<file path="src/rtl/move_cmd_encoder.sv">
// Turns debounced direction levels into one-shot move commands on a valid/ready handshake.
// Define MOVE_AUTO_REPEAT_EN to build hold-to-repeat (REPEAT_DELAY, then every REPEAT_PERIOD).
module move_cmd_encoder #(
   parameter int REPEAT_DELAY  = 50_000_000,
   parameter int REPEAT_PERIOD = 10_000_000,
   parameter int CNT_W         = 27
) (
   input  logic       clk,
   input  logic       rst_n,
   input  logic       btn_up,
   input  logic       btn_down,
   input  logic       btn_left,
   input  logic       btn_right,
   output logic       cmd_valid,
   output logic [1:0] cmd_dir,
   output logic       cmd_repeat,
   input  logic       cmd_ready
);

   localparam int LIM_MAX =
      (REPEAT_DELAY > REPEAT_PERIOD) ? REPEAT_DELAY : REPEAT_PERIOD;

   if (REPEAT_DELAY < 2 || REPEAT_PERIOD < 2) begin : g_bad_lim
      $error("repeat limits must be at least 2");
   end
   if (longint'(LIM_MAX - 1) >= (longint'(1) << CNT_W)) begin : g_bad_w
      $error("CNT_W too narrow for repeat limits");
   end

   typedef enum logic [1:0] {
      IDLE  = 2'd0,
      ISSUE = 2'd1,
      HOLD  = 2'd2
   } state_t;

   state_t     state_q, state_d;
   logic       valid_q, valid_d;
   logic [1:0] dir_q, dir_d;
   logic [1:0] dir_pick;
   logic       any_btn;

   assign any_btn = btn_up | btn_down | btn_left | btn_right;

   always_comb begin
      dir_pick = 2'b00;
      priority case (1'b1)
         btn_up:    dir_pick = 2'b00;
         btn_down:  dir_pick = 2'b01;
         btn_left:  dir_pick = 2'b10;
         btn_right: dir_pick = 2'b11;
         default:   dir_pick = 2'b00;
      endcase
   end

`ifdef MOVE_AUTO_REPEAT_EN
   localparam logic [CNT_W-1:0] DLY_LIM = CNT_W'(REPEAT_DELAY - 1);
   localparam logic [CNT_W-1:0] PER_LIM = CNT_W'(REPEAT_PERIOD - 1);

   logic [CNT_W-1:0] cnt_q, cnt_d;
   logic [CNT_W-1:0] limit;
   logic             first_q, first_d;
   logic             broken_q, broken_d;
   logic             rep_q, rep_d;
   logic [3:0]       btns;
   logic             latched_hi;
   logic             at_lim;

   assign btns       = {btn_right, btn_left, btn_down, btn_up};
   assign latched_hi = btns[dir_q];
   assign limit      = first_q ? PER_LIM : DLY_LIM;
   assign at_lim     = (cnt_q == limit);

   always_comb begin
      state_d  = state_q;
      valid_d  = valid_q;
      dir_d    = dir_q;
      rep_d    = rep_q;
      cnt_d    = cnt_q;
      first_d  = first_q;
      broken_d = broken_q;
      unique case (state_q)
         IDLE: begin
            if (any_btn) begin
               dir_d   = dir_pick;
               rep_d   = 1'b0;
               valid_d = 1'b1;
               state_d = ISSUE;
            end
         end
         ISSUE: begin
            if (cmd_ready) begin
               valid_d  = 1'b0;
               cnt_d    = '0;
               broken_d = 1'b0;
               state_d  = HOLD;
            end
         end
         HOLD: begin
            if (!any_btn) begin
               first_d = 1'b0;
               state_d = IDLE;
            end else begin
               // once the latched key lets go, no repeat until full release
               if (!latched_hi) broken_d = 1'b1;
               if (at_lim && latched_hi && !broken_q) begin
                  valid_d = 1'b1;
                  rep_d   = 1'b1;
                  first_d = 1'b1;
                  state_d = ISSUE;
               end else if (!at_lim) begin
                  cnt_d = cnt_q + 1'b1;
               end
            end
         end
         default: begin
            valid_d = 1'b0;
            state_d = HOLD;
         end
      endcase
   end

   always_ff @(posedge clk or negedge rst_n) begin
      if (!rst_n) begin
         cnt_q    <= '0;
         first_q  <= 1'b0;
         broken_q <= 1'b0;
         rep_q    <= 1'b0;
      end else begin
         cnt_q    <= cnt_d;
         first_q  <= first_d;
         broken_q <= broken_d;
         rep_q    <= rep_d;
      end
   end

   assign cmd_repeat = rep_q;
`else
   always_comb begin
      state_d = state_q;
      valid_d = valid_q;
      dir_d   = dir_q;
      unique case (state_q)
         IDLE: begin
            if (any_btn) begin
               dir_d   = dir_pick;
               valid_d = 1'b1;
               state_d = ISSUE;
            end
         end
         ISSUE: begin
            if (cmd_ready) begin
               valid_d = 1'b0;
               state_d = HOLD;
            end
         end
         HOLD: begin
            if (!any_btn) state_d = IDLE;
         end
         default: begin
            valid_d = 1'b0;
            state_d = HOLD;
         end
      endcase
   end

   assign cmd_repeat = 1'b0;
`endif

   // reset parks in HOLD so a key held through reset is ignored
   always_ff @(posedge clk or negedge rst_n) begin
      if (!rst_n) begin
         state_q <= HOLD;
         valid_q <= 1'b0;
         dir_q   <= 2'b00;
      end else begin
         state_q <= state_d;
         valid_q <= valid_d;
         dir_q   <= dir_d;
      end
   end

   assign cmd_valid = valid_q;
   assign cmd_dir   = dir_q;

endmodule

</file>
<file path="config.mk">
export PLATFORM = asap7
export DESIGN_NAME = move_cmd_encoder
export DESIGN_NICKNAME = d
export VERILOG_FILES = /design/src/rtl/move_cmd_encoder.sv
export SDC_FILE = /design/constraint.sdc
export NUM_CORES = 1
export LEC_CHECK = 0
export BUFFER_PORTS_ARGS = -buffer_cell BUFx2_ASAP7_75t_R
export CAP_MARGIN = 20
export CORE_AREA = 2 2 6.1 6.3
export CORNER = BC
export CTS_BUF_LIST = BUFx8_ASAP7_75t_R BUFx16f_ASAP7_75t_R
export DETAILED_ROUTE_END_ITERATION = 8
export DIE_AREA = 0 0 8.1 8.3
export SETUP_SLACK_MARGIN = 2.0
export SYNTH_ARGS = -nofsm -noshare
export SYNTH_HDL_FRONTEND = slang
export SYNTH_SLANG_ARGS = --single-unit
export TNS_END_PERCENT = 10
</file>
<file path="constraint.sdc">
# times in ps, capacitances in fF
create_clock -name clk -period 145 [get_ports clk]
set_input_delay 14.5 -clock clk [delete_from_list [all_inputs] [get_ports clk]]
set_output_delay 14.5 -clock clk [all_outputs]
set_load 5 [all_outputs]
</file>
==> flow_metrics.py, run 1 <==
metrics = {
    "timing": {
        "fin_crit_ps": 118,
        "post-route-period-util": 0.816,
        "finalSetupViolations": 0,
        "maxSlewViolCount": 0,
        "rsz0062_at_grt": "no",
        "tns_ps": 0,
        "finalHoldViolCount": 0,
        "tightest_slew_ps": 25.1,
        "clock_skew_ps": 0.667,
        "slew_headroom": 0.921,
        "fmax_mhz": 8460,
    },
    "yosys": {
        "synthTopCellsByCount": "INVx1 (6), DFFASRHQNx1 (5), OA21x2 (3), OAI21x1 (3)",
        "ys_seq_elements": 5,
        "synth_area_leaders": "DFFASRHQNx1 (49%), OAI21x1 (9.1%), OA21x2 (8.0%), INVx1 (6.8%), AO21x1 (4.6%)",
        "ys_seq_area_frac": 0.494,
        "ys_types": 13,
        "synthArstFlopShare": 1.00,
        "synth.avg_cell_area_um2": 0.137,
        "yosysMostFrequentCell": "INVx1",
        "syn-cell-area_um2": 3.84,
        "synth_warnings": 1,
        "synth_top_area_share": 0.494,
        "synth_top_area_cell": "DFFASRHQNx1",
        "synth_ff_type": "DFFASRHQNx1",
        "synthCells": 28,
    },
    "cells_and_area": {
        "syn_to_final_growth_pct": 61.2,
        "final_layout_size_suffix_gt1_frac": 0.413,
        "nNetsFinal": 54,
        "fill_cells": 81,
        "n_antenna_cell": 0,
        "multi_input_area_um2": 1.52,
        "ff_latch_area_um2": 1.90,
    },
    "floorplan": {
        "dieArea_um2": 67.2,
        "start_util": 0.237,
        "ios": 11,
        "die_x_um": 8.10,
        "design.core.area_um2": 16.2,
        "die_h_um": 8.30,
        "num_rows": 15,
    },
    "worst_setup_path": {
        "critPathKind": "flop to primary output",
        "slowest_delay_ps": 44,
        "crit_buf_inv": 2,
        "startpoint_type": "flop",
        "crit_required_ps": 131,
        "crit_family": "flip-flops",
        "crit_chain": "INVx1, BUFx2",
        "cp-end-kind": "primary output",
        "cp.arrival_ps": 104,
        "crit_path_max_fanout": 2,
        "crit_slowest_cell": "DFFASRHQNx1",
    },
    "placed_design": {
        "io_buffers": 9,
        "gp_congestion": 0.510,
        "hpwl_um": 66.6,
    },
    "clock_network": {
        "h-tree-depth": 1,
        "clk_latency_ps": 31,
        "path_clk_slew_ps": 7,
        "cts_max_path_buffers": 2,
        "cts_resized": 0,
        "clock_sinks": 5,
        "cts_setup_buffers": 0,
        "root_buffer": "BUFx8",
        "tritoncts": "built",
        "cts_made_buffers": 3,
    },
    "routing": {
        "wl_per_cell_um": 0.974,
        "vias_per_cell": 3.62,
        "drt_iter0_drc": 2,
        "postRouteAntennaNets": 0,
        "wl_um": 74,
        "num_vias": 275,
        "drc": 0,
        "drtPass1Iterations": 2,
    },
    "hold_path": {
        "hp-class": "primary input to flop",
    },
    "grt": {
        "grt_max_degree": 6,
        "grt_util_all_layers": 0.0158,
        "grt_pass1_vias": 257,
        "overflow": 0,
        "grt_pass1_wl_um": 120,
    },
    "status": {
        "status": "finished, final reports clean",
    },
    "power_and_ir_drop": {
        "power_mw": 0.373,
        "ir_drop_mv": 9.51,
        "power_density_mw_per_mm2": 60400,
        "p_leak_nw": 2.72,
    },
    "job": {
        "cap_violations": 0,
    },
}
## cell usage in the layout (no fill, tap or decap), drive strengths merged
master / Yosys / routed
BUF: 1 / 14
TIEHI: 1 / 5
DFFASRHQN: 5 / 5
TIELO: 1 / 1
NAND2: 2 / 2
OR4: 1 / 1
INV: 6 / 7
AOI22: 1 / 1
OA211: 1 / 1
AO21: 2 / 2
OAI21: 3 / 3
OA21: 3 / 3
AND2: 1 / 1
## area by class of cell
class | count | share of cell area
Clock buffer | 3 | 0.0849
Clock inverter | 1 | 0.00708
Inverter | 6 | 0.0425
Multi-Input combinational cell | 14 | 0.245
Sequential cell | 5 | 0.307
Tap cell | 30 | 0.142
Tie cell | 6 | 0.0425
Timing Repair Buffer | 11 | 0.130
## worst min-delay path: stages
cell	delay [ps]
BUFx2	13
OAI21x1	9
AOI22x1	7
## stage by stage
step	util	instances	worst slack, ps	cell area (um^2)	hold WS [ps]
2_1_floorplan	-	32	36.7	4.01	-11.3
3_3_place_gp	0.338	70	35.3	5.47	15.1
3_5_place_dp	0.338	70	33.1	5.47	15.0
4_1_cts	0.382	76	25.5	6.18	1.86
5_1_grt	0.382	76	23.2	6.18	2.82
6_report	0.382	76	26.7	6.18	2.02
## per-layer routing
layer | global-route usage | part of all wire | routed length (um) | vias to the layer above
M5 | 0.0230 | 0.095 | 7 | 0
M7 | 0 | 0 | 0 | -
M2 | 0.0317 | 0.42 | 31 | 135
M1 | - | - | - | 118
M4 | 0.00960 | 0.14 | 10 | 5
M6 | 0 | 0 | 0 | 0
M3 | 0.0172 | 0.32 | 24 | 17
## final timing paths
path | start | end | slack [ps] | cells after the start
setup / recovery | cmd_dir[0] | cmd_dir[0] | 27 | 2
hold / removal | btn_right | cmd_dir[0] | 2 | 3
setup reg to reg | state_q[1] | cmd_dir[1] | 33 | 3
hold reg to reg | cmd_valid | cmd_valid | 38 | 1
max in group asynchronous | rst_n | state_q[1] | 126 | 3
min in group asynchronous | rst_n | state_q[0] | 2 | 3
## report_power, final
group	internal, mW	total (mW)	switching (mW)	leakage (nW)
Clock	0.0945	0.119	0.0248	0.473
Sequential	0.0916	0.110	0.0181	0.592
Combinational	0.0646	0.144	0.0795	1.65
Total	0.251	0.373	0.122	2.72
## flip-flops by register name (all words and copies together), names as in the netlist
name / cells
cmd_dir: 2
state_q: 2
cmd_valid: 1
## cell families after synthesis
group | after synthesis | share of synthesized area
buffers and inverters | 7 | 0.0875
AO/OA/AOI/OAI | 10 | 0.285
flip-flops | 5 | 0.494
AND/OR/NAND/NOR | 4 | 0.110
other | 2 | 0.0228
## repair_timing
action | in CTS | in global routing
hold buffers | 2 | 0
hold endpoints to repair | 5 | 0
endpoints found under the setup margin | 0 | 0
No activity file was read; power rests on OpenSTA's default activity.
==> run 2, diff against run 1 <==
clock period = 115 ps   (was 145 ps; I/O delays follow)
==> run 2 against run 1 <==
  * Sequential share of layout area shrank 2.0 points
  * Hold slack lost 1.2 ps
  * Flip-flop and latch count is the same
  * Worst setup slack lost 24 ps
  * Global-route usage is essentially flat
  * Die area is the same
  * Count of clock-buffer cells in the layout is the same
  * Register-to-register slack lost 30 ps
  * Highest routed layer unchanged
  * Core utilization grew 2.6 points
  * Non-clock buffer count grew 5
==> flow_metrics.py, run 2 (synthesis results as in run 1) <==
metrics = {
    "worst_setup_path": {
        "crit_chain": "AND2x4, OA21x2, OA21x2",
        "slowest_delay_ps": 47,
        "cp.arrival_ps": 129,
        "critPathKind": "flop to flop",
        "cp-end-kind": "flop",
        "startpoint_type": "flop",
        "worstRegToRegCells": 3,
        "crit_required_ps": 132,
        "crit_path_max_fanout": 5,
        "path_common_cell": "OA21x2",
        "crit_slowest_cell": "DFFASRHQNx1",
    },
    "floorplan": {
        "die_h_um": 8.30,
        "dieArea_um2": 67.2,
        "ios": 11,
        "design.core.area_um2": 16.2,
        "num_rows": 15,
        "die_x_um": 8.10,
        "start_util": 0.237,
    },
    "placed_design": {
        "hpwl_um": 63.8,
        "placed_area_um2": 5.47,
        "io_buffers": 9,
        "dpl.cell_count": 70,
        "gp_congestion": 0.500,
    },
    "timing": {
        "finalSetupViolations": 0,
        "clock_skew_ps": 0.443,
        "fmax_mhz": 8930,
        "slew_headroom": 0.914,
        "rsz0062_at_grt": "yes",
        "finalHoldViolCount": 0,
        "maxSlewViolCount": 0,
        "post-route-period-util": 0.974,
        "tns_ps": 0,
        "hold_slack_ps": 0.870,
        "tightest_slew_ps": 27.5,
        "fin_crit_ps": 112,
    },
    "power_and_ir_drop": {
        "p_sw_mw": 0.158,
        "swShare": 0.317,
        "p_int_mw": 0.340,
        "power_density_mw_per_mm2": 75400,
        "p_clk_frac": 0.301,
        "pwr-share-comb": 0.427,
        "seqPwrFrac": 0.273,
        "ir_drop_mv": 12.2,
        "p_leak_nw": 3.02,
    },
    "cells_and_area": {
        "syn_to_final_growth_pct": 72.2,
        "fin_cells": 81,
        "final_common_cell": "BUFx2",
        "final_cell_mix": "BUFx2 (12), INVx1 (7), DFFASRHQNx1 (5), TIEHIx1 (5), BUFx3 (4)",
        "final_layout_size_suffix_gt1_frac": 0.471,
        "stdcell_area_um2": 6.60,
        "nNetsFinal": 59,
        "n_antenna_cell": 0,
    },
    "clock_network": {
        "clock_sinks": 5,
        "tritoncts": "built",
        "cts_max_path_buffers": 2,
        "cts_made_buffers": 3,
        "path_clk_slew_ps": 7,
        "h-tree-depth": 1,
        "root_buffer": "BUFx8",
        "clk_latency_ps": 31,
    },
    "routing": {
        "vias_per_cell": 3.51,
        "drtPass1Iterations": 2,
        "postRouteAntennaNets": 0,
        "wl_m2_um": 29,
        "wl_per_cell_um": 0.901,
        "num_vias": 284,
        "wl_um": 73,
        "dr_wl_m3_um": 24,
        "wl_m4_um": 11,
        "drc": 0,
        "drt_iter0_drc": 1,
    },
    "grt": {
        "grt_util_all_layers": 0.0160,
        "grt_pass1_vias": 299,
        "grt_max_degree": 6,
        "overflow": 0,
        "grt_pass1_wl_um": 122,
    },
    "status": {
        "status": "finished, final reports clean",
    },
    "job": {
        "cap_violations": 0,
    },
    "hold_path": {
        "whs_path_depth": 3,
        "hp-class": "primary input to flop",
    },
}
[run 2: cell types whose count changed in the layout (fill, tap and decap cells not counted), sizes merged]
cell  change
BUF       +5
[run 2: worst paths after layout]
| check | start | end | slack [ps] |
|---|---|---|---|
| min in group asynchronous | rst_n | state_q[0] | 10 |
| hold / removal | btn_down | cmd_dir[0] | 0.9 |
| max in group asynchronous | rst_n | state_q[1] | 87 |
| setup reg to reg | state_q[1] | cmd_dir[1] | 3 |
| hold reg to reg | cmd_valid | cmd_valid | 49 |
| setup / recovery | state_q[1] | cmd_dir[1] | 3 |
[run 2: through the flow]
step / power [mW] / setup slack [ps] / utilization
after floorplan: 0.281 / 6.73 / -
after global placement: 0.321 / 3.26 / 0.338
after detailed placement: 0.323 / 3.25 / 0.338
after CTS: 0.489 / 0.944 / 0.402
after global routing: 0.515 / 1.37 / 0.408
final: 0.498 / 2.99 / 0.408
[run 2: cell type report]
| class | count | area (um^2) |
|---|---|---|
| multi-input combinational | 14 | 1.52 |
| clock buffer | 3 | 0.525 |
| tie | 6 | 0.262 |
| timing repair buffer | 16 | 1.22 |
| clock inverter | 1 | 0.0437 |
| tap | 30 | 0.875 |
| inverter | 6 | 0.262 |
| sequential | 5 | 1.90 |
| fill | 91 | 9.58 |
[run 2: worst max-delay path, delay by kind of cell, from the launching register on]
kind	cells	cell delay (ps)
AOI/OAI and AO/OA	2	31
DFF	1	47
and+or+nand+nor	1	20
[run 2: power by group through the flow]
stage	Sequential (mW)	Combinational (mW)	Clock, mW
6_report	0.136	0.213	0.150
3_5_place_dp	0.140	0.182	0
5_1_grt	0.137	0.223	0.155
2_1_floorplan	0.137	0.144	0
3_3_place_gp	0.141	0.181	0
4_1_cts	0.137	0.201	0.151
[run 2: repair_timing]
item | 4_1_cts | 5_1_grt
hold buffers | 5 | 0
endpoints found under the setup margin | 2 | 4
setup buffers | 1 | 1
resized for setup | 1 | 1
hold endpoints to repair | 7 | 0
pin swaps | 0 | 1
[run 2: per-layer routing]
layer | track usage | up-vias | share of wire
M5 | 0.0249 | 0 | 0.11
M6 | 0 | 0 | 0
M4 | 0.0102 | 6 | 0.15
M7 | 0 | - | 0
M3 | 0.0200 | 16 | 0.33
M1 | - | 128 | -
M2 | 0.0275 | 134 | 0.40
==> run 3, diff against run 2 <==
CELL_PAD_IN_SITES_DETAIL_PLACEMENT = 1   (was not set)
CELL_PAD_IN_SITES_GLOBAL_PLACEMENT = 2   (was not set)
PLACE_DENSITY_LB_ADDON = 0.1   (was not set)
==> run 3 against run 2 <==
  * Core utilization decreased by 0.54 points
  * Highest routed layer unchanged
  * Global-route usage grew 0.22 points
  * Count of clock-buffer cells in the layout unchanged
  * Power fell by 0.14%
  * Clock skew is 0.10 ps lower
  * Critical path depth did not move
  * Flip-flop and latch count stayed put
  * Sequential share of layout area rose by 0.39 points
  * Sequential power about the same
  * Wire length grew 26%
==> flow_metrics.py, run 3 (synthesis results as in run 1) <==
metrics = {
    "timing": {
        "rsz0062_at_grt": "yes",
        "maxSlewViolCount": 0,
        "slew_headroom": 0.915,
        "fin_crit_ps": 112,
        "hold_slack_ps": 0.374,
        "tightest_slew_ps": 27.1,
        "finalSetupViolations": 0,
        "post-route-period-util": 0.974,
        "finalHoldViolCount": 0,
        "clock_skew_ps": 0.342,
        "tns_ps": 0,
        "setup_ws_ps": 2.96,
        "fmax_mhz": 8930,
    },
    "worst_setup_path": {
        "crit_chain": "AND2x4, OA21x2, OA21x2",
        "startpoint_type": "flop",
        "crit_slowest_cell": "DFFASRHQNx1",
        "slowest_delay_ps": 46,
        "crit_buf_inv": 0,
        "reg2reg_setup_slack_ps": 3,
        "critPathKind": "flop to flop",
        "crit_path_max_fanout": 5,
        "crit_required_ps": 133,
        "crit_family": "flip-flops",
        "path_common_cell": "OA21x2",
        "cp.arrival_ps": 130,
        "cp-end-kind": "flop",
    },
    "cells_and_area": {
        "fill_cells": 114,
        "syn_to_final_growth_pct": 69.9,
        "n_antenna_cell": 0,
        "final_util": 0.403,
        "final_common_cell": "BUFx2",
        "final_layout_size_suffix_gt1_frac": 0.460,
        "nNetsFinal": 58,
        "final_cell_mix": "BUFx2 (12), INVx1 (7), DFFASRHQNx1 (5), TIEHIx1 (5)",
        "fin_cells": 80,
    },
    "grt": {
        "use_m3": 0.0283,
        "m2_usage": 0.0296,
        "grt_util_all_layers": 0.0182,
        "grt_busiest_layer": "M5",
        "use_m4": 0.00420,
        "grt_pass1_wl_um": 140,
        "overflow": 0,
        "grt_max_degree": 6,
        "grt_pass1_vias": 325,
    },
    "power_and_ir_drop": {
        "p_leak_nw": 2.95,
        "power_density_mw_per_mm2": 76300,
        "p_sw_mw": 0.160,
        "p_int_mw": 0.337,
        "swShare": 0.323,
        "pwr-share-comb": 0.425,
        "seqPwrFrac": 0.273,
        "p_clk_frac": 0.301,
        "ir_drop_mv": 11.3,
    },
    "placed_design": {
        "dpl.cell_count": 70,
        "io_buffers": 9,
        "gp_congestion": 0.473,
        "hpwl_um": 77.7,
        "place_ws_ps": 2.69,
    },
    "clock_network": {
        "root_buffer": "BUFx8",
        "cts_max_path_buffers": 2,
        "tritoncts": "built",
        "h-tree-depth": 1,
        "clk_latency_ps": 31,
        "path_clk_slew_ps": 7,
        "cts_made_buffers": 3,
        "clock_sinks": 5,
    },
    "job": {
        "cap_violations": 0,
    },
    "routing": {
        "wl_um": 92,
        "wl_per_cell_um": 1.15,
        "num_vias": 314,
        "drc": 0,
        "drt_iter0_drc": 4,
        "vias_per_cell": 3.93,
        "drtPass1Iterations": 2,
        "postRouteAntennaNets": 0,
    },
    "floorplan": {
        "design.core.area_um2": 16.2,
        "dieArea_um2": 67.2,
        "die_h_um": 8.30,
        "ios": 11,
        "start_util": 0.237,
        "num_rows": 15,
        "die_x_um": 8.10,
    },
    "status": {
        "status": "finished, final reports clean",
    },
    "hold_path": {
        "hp-class": "primary input to flop",
    },
}
## run 3: cell types whose count changed in the layout (fill, tap and decap cells not counted), sizes merged
cell | previous run | this run
BUF | 19 | 18
## run 3: power groups by stage
stage               clock network [mW]  logic, mW  registers (mW)
floorplan                            0      0.144           0.137
global placement                     0      0.181           0.141
detailed placement                   0      0.184           0.141
CTS                              0.151      0.203           0.138
global route                     0.153      0.221           0.137
finish                           0.150      0.211           0.136
## run 3: worst min-delay path, cell delays in order
cell and delay [ps]:
BUFx2 12, AO21x1 12, AOI22x1 6
## run 3: what timing repair did
action / CTS / global route
gates resized for setup: 1 / 0
hold endpoints to repair: 6 / 0
hold buffers: 4 / 0
setup buffers: 1 / 1
endpoints found under the setup margin: 3 / 4
pin swaps: 1 / 0
## run 3: per-layer routing
metal,share of wire,wire [um]
M2,0.35,32
M3,0.40,37
M4,0.054,5
M5,0.18,17
M6,0,0
M7,0,0
## run 3: final timing paths
kind,end,depth (start not counted),startpoint
min,cmd_dir[0],3,btn_up
min reg2reg,cmd_valid,2,cmd_valid
max in group asynchronous,state_q[1],4,rst_n
min in group asynchronous,cmd_dir[0],4,rst_n
max reg2reg,cmd_dir[1],3,state_q[1]
max,cmd_dir[1],3,state_q[1]
## run 3: final cells by class
type / count / area, um^2 / area share
tie: 6 / 0.262 / 0.0403
clock buffer: 3 / 0.525 / 0.0805
multi-input combinational: 14 / 1.52 / 0.233
inverter: 6 / 0.262 / 0.0403
timing repair buffer: 15 / 1.14 / 0.174
clock inverter: 1 / 0.0437 / 0.00671
sequential: 5 / 1.90 / 0.291
tap: 30 / 0.875 / 0.134
## run 3: metrics by stage
step	cell area [um^2]	power, mW
4_1_cts	6.43	0.492
2_1_floorplan	4.01	0.281
5_1_grt	6.52	0.512
6_report	6.52	0.497
3_3_place_gp	5.47	0.321
3_5_place_dp	5.47	0.325
